===== config.mk =====
export PLATFORM = asap7
export DESIGN_NAME = dino_level_ctrl_flat
export DESIGN_NICKNAME = d
export VERILOG_FILES = /design/src/rtl/dino_level_ctrl_pkg.sv /design/src/rtl/dino_level_ctrl_if.sv /design/src/rtl/dino_tick_edge.sv /design/src/rtl/dino_level_ctrl.sv /design/src/flat_wrapper.sv
export SDC_FILE = /design/constraint.sdc
export NUM_CORES = 1
export LEC_CHECK = 0
export BUFFER_PORTS_ARGS = -buffer_cell BUFx2_ASAP7_75t_R
export CAP_MARGIN = 0
export CORE_MARGIN = 3
export CORE_UTILIZATION = 55
export CORNER = TC
export CTS_CLUSTER_SIZE = 40
export DETAILED_ROUTE_END_ITERATION = 6
export GPL_TIMING_DRIVEN = 0
export PLACE_DENSITY = 0.78
export SLEW_MARGIN = 0
export SYNTH_ARGS = -nofsm -noshare
export SYNTH_HDL_FRONTEND = slang
export SYNTH_SLANG_ARGS = --single-unit

===== constraint.sdc =====
# times in ps, capacitances in fF
create_clock -name clk -period 388 [get_ports clk]
set_clock_uncertainty 20 [all_clocks]
set_input_delay 77.6 -clock clk [delete_from_list [all_inputs] [get_ports clk]]
set_output_delay 77.6 -clock clk [all_outputs]
set_load 1 [all_outputs]

===== src/rtl/dino_level_ctrl_pkg.sv =====
// -----------------------------------------------------------------------------
// dino_level_ctrl_pkg
// Shared constants for the Dino Run progress logic: game-phase encoding,
// difficulty-level width and the default score thresholds. The display and
// scoreboard logic import this package as well.
// -----------------------------------------------------------------------------
package dino_level_ctrl_pkg;

    localparam int LEVEL_W = 2;
    typedef logic [LEVEL_W-1:0] level_t;

    localparam level_t LEVEL_MAX = level_t'(3);

    localparam int STATE_W = 2;
    localparam logic [STATE_W-1:0] ST_IDLE = 2'd0;
    localparam logic [STATE_W-1:0] ST_RUN  = 2'd1;
    localparam logic [STATE_W-1:0] ST_OVER = 2'd2;

    localparam int unsigned DEF_SCORE_W   = 14;
    localparam int unsigned DEF_SCORE_MAX = 9999;
    localparam int unsigned DEF_L1_THRESH = 100;
    localparam int unsigned DEF_L2_THRESH = 300;
    localparam int unsigned DEF_L3_THRESH = 600;

endpackage


===== src/rtl/dino_level_ctrl_if.sv =====
// -----------------------------------------------------------------------------
// dino_level_ctrl_if
// Bundles the game-control inputs and progress outputs of dino_level_ctrl.
//   master : drives score_clk/start/collision, observes the progress outputs
//   slave  : the controller itself
// Signals:
//   score_clk  divided tick level (clk-derived)
//   start      one-cycle start/restart pulse
//   collision  high while the dino overlaps an obstacle
//   level      difficulty level 0..3
//   score      current score
//   high_score best score since reset
//   level_up   one-cycle pulse on each level increase
//   running    high in RUN
//   game_over  high in OVER
// -----------------------------------------------------------------------------
interface dino_level_ctrl_if
    import dino_level_ctrl_pkg::*;
#(
    parameter int unsigned SCORE_W = DEF_SCORE_W
);
    logic               score_clk;
    logic               start;
    logic               collision;
    level_t             level;
    logic [SCORE_W-1:0] score;
    logic [SCORE_W-1:0] high_score;
    logic               level_up;
    logic               running;
    logic               game_over;

    modport master (
        output score_clk, start, collision,
        input  level, score, high_score, level_up, running, game_over
    );

    modport slave (
        input  score_clk, start, collision,
        output level, score, high_score, level_up, running, game_over
    );
endinterface


===== src/rtl/dino_tick_edge.sv =====
// -----------------------------------------------------------------------------
// dino_tick_edge
// Rising-edge detector for a clk-derived tick level (score_clk, obstacle_clk,
// two_hz). A level held high produces exactly one tick_rise cycle.
// Ports:
//   clk       master clock
//   clr_n     asynchronous reset, active-low
//   tick_in   tick level, already synchronous to clk
//   tick_rise one-cycle pulse on the 0->1 transition of tick_in
// -----------------------------------------------------------------------------
module dino_tick_edge (
    input  logic clk,
    input  logic clr_n,
    input  logic tick_in,
    output logic tick_rise
);
    logic tick_prev;

    always_ff @(posedge clk or negedge clr_n) begin
        if (!clr_n) begin
            tick_prev <= 1'b0;
        end else begin
            tick_prev <= tick_in;
        end
    end

    assign tick_rise = tick_in & ~tick_prev;

endmodule


===== src/rtl/dino_level_ctrl.sv =====
// -----------------------------------------------------------------------------
// dino_level_ctrl
// Game-progress controller for Dino Run. Counts score on score_clk rising
// edges, derives the difficulty level that selects the cactus clock rate,
// sequences IDLE/RUN/OVER and keeps the high score.
// Thresholds must satisfy L1_THRESH < L2_THRESH < L3_THRESH <= SCORE_MAX.
// Ports:
//   clk    master clock, 50 MHz
//   clr_n  asynchronous reset, active-low
//   bus    slave side of dino_level_ctrl_if (inputs + progress outputs)
//
// state   | meaning
// --------+-----------------------------------------------------------
// IDLE    | after reset; score/level held at 0, waiting for start
// RUN     | counting ticks; collision ends the game
// OVER    | score/level/high_score frozen; start restarts from 0
// -----------------------------------------------------------------------------
module dino_level_ctrl
    import dino_level_ctrl_pkg::*;
#(
    parameter int unsigned SCORE_W   = DEF_SCORE_W,
    parameter int unsigned SCORE_MAX = DEF_SCORE_MAX,
    parameter int unsigned L1_THRESH = DEF_L1_THRESH,
    parameter int unsigned L2_THRESH = DEF_L2_THRESH,
    parameter int unsigned L3_THRESH = DEF_L3_THRESH
) (
    input  logic               clk,
    input  logic               clr_n,
    dino_level_ctrl_if.slave   bus
);
    localparam logic [SCORE_W-1:0] MAX_V = SCORE_W'(SCORE_MAX);
    localparam logic [SCORE_W-1:0] L1_V  = SCORE_W'(L1_THRESH);
    localparam logic [SCORE_W-1:0] L2_V  = SCORE_W'(L2_THRESH);
    localparam logic [SCORE_W-1:0] L3_V  = SCORE_W'(L3_THRESH);

    logic [STATE_W-1:0] state;
    logic [SCORE_W-1:0] score_q;
    logic [SCORE_W-1:0] high_q;
    level_t             level_q;
    level_t             level_nxt;
    logic               level_up_q;
    logic               tick_rise;

    // Priority encoding keeps the result sane even if a score ever jumped
    // past more than one threshold.
    function automatic level_t level_of(input logic [SCORE_W-1:0] s);
        if (s >= L3_V) begin
            return LEVEL_MAX;
        end else if (s >= L2_V) begin
            return level_t'(2);
        end else if (s >= L1_V) begin
            return level_t'(1);
        end
        return level_t'(0);
    endfunction

    dino_tick_edge u_tick (
        .clk       (clk),
        .clr_n     (clr_n),
        .tick_in   (bus.score_clk),
        .tick_rise (tick_rise)
    );

    // Level is derived from the registered score, so it trails the score by
    // one clk.
    assign level_nxt = level_of(score_q);

    always_ff @(posedge clk or negedge clr_n) begin
        if (!clr_n) begin
            state      <= ST_IDLE;
            score_q    <= '0;
            high_q     <= '0;
            level_q    <= '0;
            level_up_q <= 1'b0;
        end else begin
            level_up_q <= 1'b0;
            case (state)
                ST_IDLE: begin
                    score_q <= '0;
                    level_q <= '0;
                    if (bus.start) begin
                        state <= ST_RUN;
                    end
                end
                ST_RUN: begin
                    // Level keeps tracking on the collision edge too, so a
                    // threshold reached on the last tick is not lost.
                    if (level_nxt > level_q) begin
                        level_q    <= level_nxt;
                        level_up_q <= 1'b1;
                    end
                    if (bus.collision) begin
                        state <= ST_OVER;
                        if (score_q > high_q) begin
                            high_q <= score_q;
                        end
                    end else if (tick_rise && (score_q < MAX_V)) begin
                        score_q <= score_q + 1'b1;
                    end
                end
                ST_OVER: begin
                    if (bus.start) begin
                        state   <= ST_RUN;
                        score_q <= '0;
                        level_q <= '0;
                    end
                end
                default: begin
                    state <= ST_IDLE;
                end
            endcase
        end
    end

    assign bus.score      = score_q;
    assign bus.high_score = high_q;
    assign bus.level      = level_q;
    assign bus.level_up   = level_up_q;
    assign bus.running    = (state == ST_RUN);
    assign bus.game_over  = (state == ST_OVER);

endmodule


===== src/flat_wrapper.sv =====
// flat-port wrapper written by rule: the top's interface ports become plain ports
module dino_level_ctrl_flat import dino_level_ctrl_pkg::*;
#(
    parameter int unsigned SCORE_W   = DEF_SCORE_W,
    parameter int unsigned SCORE_MAX = DEF_SCORE_MAX,
    parameter int unsigned L1_THRESH = DEF_L1_THRESH,
    parameter int unsigned L2_THRESH = DEF_L2_THRESH,
    parameter int unsigned L3_THRESH = DEF_L3_THRESH
)
  (clk, clr_n, bus_score_clk, bus_start, bus_collision, bus_level, bus_score, bus_high_score, bus_level_up, bus_running, bus_game_over);
  dino_level_ctrl_if #(.SCORE_W(SCORE_W)) bus_i ();
  input  logic clk;
  input  logic clr_n;
  input wire logic [$bits(bus_i.score_clk)-1:0] bus_score_clk;
  input wire logic [$bits(bus_i.start)-1:0] bus_start;
  input wire logic [$bits(bus_i.collision)-1:0] bus_collision;
  output wire logic [$bits(bus_i.level)-1:0] bus_level;
  output wire logic [$bits(bus_i.score)-1:0] bus_score;
  output wire logic [$bits(bus_i.high_score)-1:0] bus_high_score;
  output wire logic [$bits(bus_i.level_up)-1:0] bus_level_up;
  output wire logic [$bits(bus_i.running)-1:0] bus_running;
  output wire logic [$bits(bus_i.game_over)-1:0] bus_game_over;
  assign bus_i.score_clk = bus_score_clk;
  assign bus_i.start = bus_start;
  assign bus_i.collision = bus_collision;
  assign bus_level = bus_i.level;
  assign bus_score = bus_i.score;
  assign bus_high_score = bus_i.high_score;
  assign bus_level_up = bus_i.level_up;
  assign bus_running = bus_i.running;
  assign bus_game_over = bus_i.game_over;
  dino_level_ctrl #(.SCORE_W(SCORE_W), .SCORE_MAX(SCORE_MAX), .L1_THRESH(L1_THRESH), .L2_THRESH(L2_THRESH), .L3_THRESH(L3_THRESH)) u_core (.clk(clk), .clr_n(clr_n), .bus(bus_i));
endmodule

==> flow_summary.toml, run 1 <==
[route]
drt-m2-wl_um = 297
m4_wirelength_um = 99
drt_iter0_drc = 49
avgViaCountPerCell = 6.90
vias = 2856
wl_per_cell_um = 2.02
wl_m3_um = 417
drc = 0
finalWirelength_um = 837
ant_nets = 0
drtPass1Iterations = 3

[final_layout]
layout_common_cells = "BUFx2 (49), INVx1 (34), DFFASRHQNx1 (34), TIEHIx1 (34), NAND2x1 (29)"
drive_gt1_frac = 0.376
multi_input_area_um2 = 21.1
seq_area_um2 = 12.9
nets = 360
layout_commonest_cell = "BUFx2"
syn_to_final_growth_pct = 17.9
n_antenna_cell = 0
fill_cells = 373

[synth]
synth_top_area_frac = 0.340
avgSynthCellArea_um2 = 0.137
synth_warnings = 1
async_reset_ff_frac = 1.00
synth_cell_types = 38
synth_area_leaders = "DFFASRHQNx1 (34%), OA221x2 (8.6%), NAND2x1 (6.7%)"
ys_seq_area_frac = 0.340
syn_inst = 277
synth_area_um2 = 37.9
synth-seq-cells = 34
synth_top_flop_cell = "DFFASRHQNx1"
synth_top_area_cell = "DFFASRHQNx1"

[floorplan]
fp.dieW_um = 14.3
die_area_um2 = 204
coreArea_um2 = 64.7
io-pin-count = 38
initial_core_util = 0.586
die_h_um = 14.3
num_rows = 29

[power_and_ir_drop]
intPower_uw = 350
p_leak_uw = 0.0394
p_clk_frac = 0.109
powerDensity_nw_per_um2 = 15100
p_comb_frac = 0.683
ir_worst_vdd_mv = 5.36
swShare = 0.481
power.share.sequential = 0.208
p_sw_uw = 325

[cts]
cts_buffers = 5
cts_tree = "built"
clock_sinks = 34
root_buffer = "BUFx2"
htreeDepth = 2
clkSlewWorstSetupHoldPaths_ps = 34
insertion_delay_ps = 53
cts.path.max_buffers = 2
cts_setup_buffers = 0

[global_route]
grt_usage = 0.0489
m4_usage = 0.0240
grt_pass1_vias = 2619
m3_usage = 0.101
grt_pass1_wl_um = 1330
grt.overflow.total = 0
grt_max_degree = 35
m2_usage = 0.0989
top_usage_layer = "M3"

[worst_setup_path]
cp.arrival_ps = 381
path_class = "reg2reg"
end_kind = "flip-flop"
crit_fanout = 10
reg2regPathDepth = 6
critPathRequiredTime_ps = 415
critPathLaunchType = "flip-flop"

[outcome]
status = "completed"

[placed_design]
place_ws_ps = 40.4
hpwlAfterDp_um = 658
io_buffer_count = 37
place_congestion = 0.554

[sta]
setup_viol = 0
period_needed_ps = 355
rsz0062_at_grt = "false"
fmax_ghz = 2.82
slew_headroom = 0.529
tns_ps = 0
slew_violations = 0
hold_violations = 0
period_share = 0.914
fin_ws_ps = 33.4
tightest_slew_ps = 151

[hold_path]
holdPathStages = 2
hold_path_class = "in2reg"

[job]
cap_violations = 0
==> final timing paths <==
path	start	end	slack, ps
setup / recovery	u_core.bus.score[13]	u_core.bus.high_score[6]	33
hold / removal	bus_score_clk	u_core.u_tick.tick_prev	18
setup reg to reg	u_core.bus.score[13]	u_core.bus.high_score[6]	33
hold reg to reg	u_core.bus.level[0]	u_core.bus.level[0]	56
max in group asynchronous	clr_n	u_core.bus.high_score[2]	288
min in group asynchronous	clr_n	u_core.state[0]	26
==> routing by layer <==
layer	vias to the layer above	part of all wire
M7	-	0
M6	0	0
M5	0	0.027
M4	32	0.12
M3	171	0.50
M2	1567	0.35
M1	1086	-
==> final cells by class <==
cell class,count,area share
Multi-Input combinational cell,181,0.472
Sequential cell,34,0.289
Timing Repair Buffer,38,0.0620
Buffer,21,0.0450
Inverter,40,0.0411
Tap cell,58,0.0379
Tie cell,34,0.0333
Clock buffer,8,0.0199
==> registers in the layout, summed over array words and instances (netlist names) <==
| signal | flops |
|---|---|
| u_core.bus.high_score | 14 |
| u_core.bus.level | 2 |
| u_core.bus.level_up | 1 |
| u_core.bus.score | 14 |
| u_core.state | 2 |
| u_core.u_tick.tick_prev | 1 |
==> worst max-delay path, stage by stage, from the launching register on <==
cell         delay, ps
DFFASRHQNx1         84
XNOR2x2             38
AND4x1              37
AND5x2              41
AOI211x1            46
BUFx6f              41
OA221x2             38
==> kinds of logic after synthesis <==
group | after synthesis | share of synthesized area
simple gates | 95 | 0.233
compound gates | 71 | 0.261
buf+inv | 61 | 0.102
flops | 34 | 0.340
xor+xnor | 14 | 0.0600
fa+ha+maj | 1 | 0.00346
other cells | 1 | 0.00115
==> Yosys cell counts (all sizes together) (2+ instances only) <==
master	instances
INV	40
DFFASRHQN	34
NAND2	29
AO21	21
BUF	21
OR3	18
OA221	14
XNOR2	14
AND2	12
AND3	11
NOR2	8
OA21	8
AND4	6
OA211	6
AND5	5
AO221	4
AO22	4
AOI21	3
AOI22	3
AO32	2
AOI211	2
OR2	2
OR4	2
OR5	2
==> stage by stage <==
stage	util	area [um^2]	std cells	hold WS [ps]	total power [uW]
final	0.691	44.7	414	18.2	676
after global routing	0.691	44.7	414	14.3	705
after CTS	0.691	44.7	414	16.4	679
after detailed placement	0.676	43.7	405	57.8	605
after global placement	0.676	43.7	405	57.2	600
after floorplan	-	39.3	310	36.4	531
==> power by group through the flow <==
stage	registers (uW)	clock network, uW	logic, uW
after floorplan	139	0	392
after global placement	143	0	457
after detailed placement	144	0	462
after CTS	141	74.6	464
after global routing	143	77.7	484
final	141	73.5	462
==> timing repair <==
action | CTS | global route
resized for setup | 0 | 0
hold buffers | 1 | 0
endpoints found under the hold margin | 1 | 0
No activity file was read; power rests on OpenSTA's default activity.
==> run 2, diff against run 1 <==
- ABC_AREA: unset -> 1
- CORE_UTILIZATION: 55 -> 43
- PLACE_DENSITY: 0.78 -> unset
==> run 2 against run 1 <==
Net effect: wire length grew 4.2%; worst setup slack worse by 12 ps; die area grew 23%; global-route usage down 0.58 points; hold slack improved by 1.9 ps; flip-flop and latch count did not move; cell count up 12%; register-to-register slack got worse by 12 ps; first-iteration DRC count stayed put; fmax is 3.1% lower; utilization is 17 points lower; critical endpoint is now u_core.bus.high_score[5].
==> flow_summary.toml, run 2 <==
[outcome]
status = "completed"

[placed_design]
dp_cells = 455
hpwlAfterDp_um = 703
place_congestion = 0.521
io_buffer_count = 37

[sta]
rsz0062_at_grt = "false"
period_needed_ps = 366
hold_violations = 0
fmax_ghz = 2.73
slew_headroom = 0.506
slew_violations = 0
tightest_slew_ps = 158
whs_ps = 20.1
tns_ps = 0
period_share = 0.944
setup_viol = 0

[global_route]
grt_max_degree = 35
grt_pass1_vias = 2611
grt_usage = 0.0431
grt_pass1_wl_um = 1350
grt.overflow.total = 0

[route]
wl_m3_um = 444
wl_per_cell_um = 1.88
finalWirelength_um = 872
m4_wirelength_um = 68
drt_iter0_drc = 49
drc = 0
drt-m2-wl_um = 331
ant_nets = 0
vias = 2728
avgViaCountPerCell = 5.89
drtPass1Iterations = 2

[synth]
synth_warnings = 1
synth_area_um2 = 41.7
synth_top_area_frac = 0.309
synth_common_cells = "NAND2x1 (44), OAI21x1 (44), INVx1 (42), DFFASRHQNx1 (34), NOR2x1 (29)"
ys_seq_area_frac = 0.309
async_reset_ff_frac = 1.00
synth_top_flop_cell = "DFFASRHQNx1"
avgSynthCellArea_um2 = 0.132
synth_top_area_cell = "DFFASRHQNx1"
synth_cell_types = 32
synth-seq-cells = 34
syn_inst = 315
synth_area_leaders = "DFFASRHQNx1 (31%), OAI21x1 (12%), NAND2x1 (9.2%)"

[floorplan]
fp.dieW_um = 15.8
die_h_um = 15.8
io-pin-count = 38
die_area_um2 = 251
num_rows = 35
initial_core_util = 0.451
coreArea_um2 = 92.4

[final_layout]
drive_gt1_frac = 0.295
n_antenna_cell = 0
nets = 398
final_cells = 463
syn_to_final_growth_pct = 16.2
layout_commonest_cell = "BUFx2"
layout_common_cells = "BUFx2 (47), NAND2x1 (44), OAI21x1 (44)"
fill_cells = 534

[worst_setup_path]
slowest_stage = "DFFASRHQNx1"
end_kind = "flip-flop"
path_class = "reg2reg"
path_delay_family = "flip-flops"
critPathLaunchType = "flip-flop"
cpPeakStageDelay_ps = 90
crit_fanout = 10
cp_cell_sequence = "INVx4 -> NOR2x2 -> AO21x1 -> NOR3x1 -> NAND2x2 -> OAI21x1 -> BUFx6f -> NAND3x1 -> NAND2x2"
critPathRequiredTime_ps = 403
cp_common_cell = "NAND2x2"
r2r-start = "u_core.bus.score[11]"
reg2reg_slack_ps = 22
cp.arrival_ps = 381
r2r_end = "u_core.bus.high_score[5]"
crit_buf_inv = 2
reg2regPathDepth = 9

[job]
cap_violations = 0

[cts]
clkSlewWorstSetupHoldPaths_ps = 33
clock_sinks = 34
htreeDepth = 2
cts_tree = "built"
cts_setup_buffers = 0
root_buffer = "BUFx2"
cts_resized = 0
cts_buffers = 5
cts.path.max_buffers = 2
holdBufCountCts = 0
insertion_delay_ps = 52

[power_and_ir_drop]
ir_worst_vdd_mv = 2.87
p_leak_uw = 0.0436
powerDensity_nw_per_um2 = 6650
power_uw = 322

[hold_path]
min-delay-start = "bus_score_clk"
hold-path-endpoint = "u_core.u_tick.tick_prev"
holdPathStages = 2
hold_path_class = "in2reg"
==> run 2: cell count changes after synthesis, sizes merged, moves of 11 or more <==
cell,before,now
NOR2,8,33
NAND2,29,58
OAI21,1,44
NAND3,0,14
OA221,14,0
INV,40,54
AOI21,3,21
OR3,18,0
XOR2,0,11
AO21,21,7
==> run 2: cells by family after synthesis <==
logic type | Yosys count | share of synthesized area
AO/OA/AOI/OAI | 74 | 0.201
XOR/XNOR | 17 | 0.0661
adder cells (fa/ha/maj) | 1 | 0.00315
buffers and inverters | 70 | 0.115
flip-flops | 34 | 0.309
other | 1 | 0.00105
AND/OR/NAND/NOR | 118 | 0.304
==> run 2: metal layers <==
| layer | track usage | vias to the layer above | share of wire |
|---|---|---|---|
| M1 | - | 1088 | - |
| M2 | 0.0871 | 1543 | 0.38 |
| M3 | 0.0900 | 73 | 0.51 |
| M4 | 0.0216 | 24 | 0.078 |
| M5 | 0.00993 | 0 | 0.031 |
| M6 | 0 | 0 | 0 |
| M7 | 0 | - | 0 |
==> run 2: power breakdown <==
| part | internal, uW | switching, uW |
|---|---|---|
| clock | 18.2 | 34.9 |
| combinational | 61.0 | 128 |
| sequential | 71.7 | 7.79 |
| total | 151 | 171 |
==> run 2: layout make-up <==
class	count	area, um^2	area share
timing repair buffer	38	2.77	0.0572
inverter	54	2.68	0.0554
clock buffer	7	0.510	0.0105
tap	70	2.04	0.0421
buffer	16	2.10	0.0433
tie	34	1.49	0.0307
multi-input combinational	210	24.0	0.495
sequential	34	12.9	0.266
==> run 2: stage by stage <==
stage / worst slack, ps / cell area (um^2) / utilization
2_1_floorplan: 52.1 / 43.1 / -
3_3_place_gp: 27.7 / 47.9 / 0.518
3_5_place_dp: 26.7 / 47.9 / 0.518
4_1_cts: 21.9 / 48.4 / 0.524
5_1_grt: 13.2 / 48.4 / 0.525
6_report: 21.9 / 48.4 / 0.525
==> run 2: worst max path at each step <==
stage,start,end,depth (start not counted)
3_5_place_dp,u_core.bus.score[11],u_core.bus.high_score[5],9
2_1_floorplan,u_core.bus.score[11],u_core.bus.high_score[10],9
3_3_place_gp,u_core.bus.score[11],u_core.bus.high_score[5],9
4_1_cts,u_core.bus.score[11],u_core.bus.high_score[5],9
6_report,u_core.bus.score[11],u_core.bus.high_score[5],9
5_1_grt,u_core.bus.score[11],u_core.bus.high_score[5],9
==> run 2: worst reg2reg max path, stage by stage (launching register included) <==
cell and delay, ps:
DFFASRHQNx1 90, INVx4 25, NOR2x2 14, AO21x1 27, NOR3x1 23, NAND2x2 19, OAI21x1 53, BUFx6f 43
NAND3x1 20, NAND2x2 15
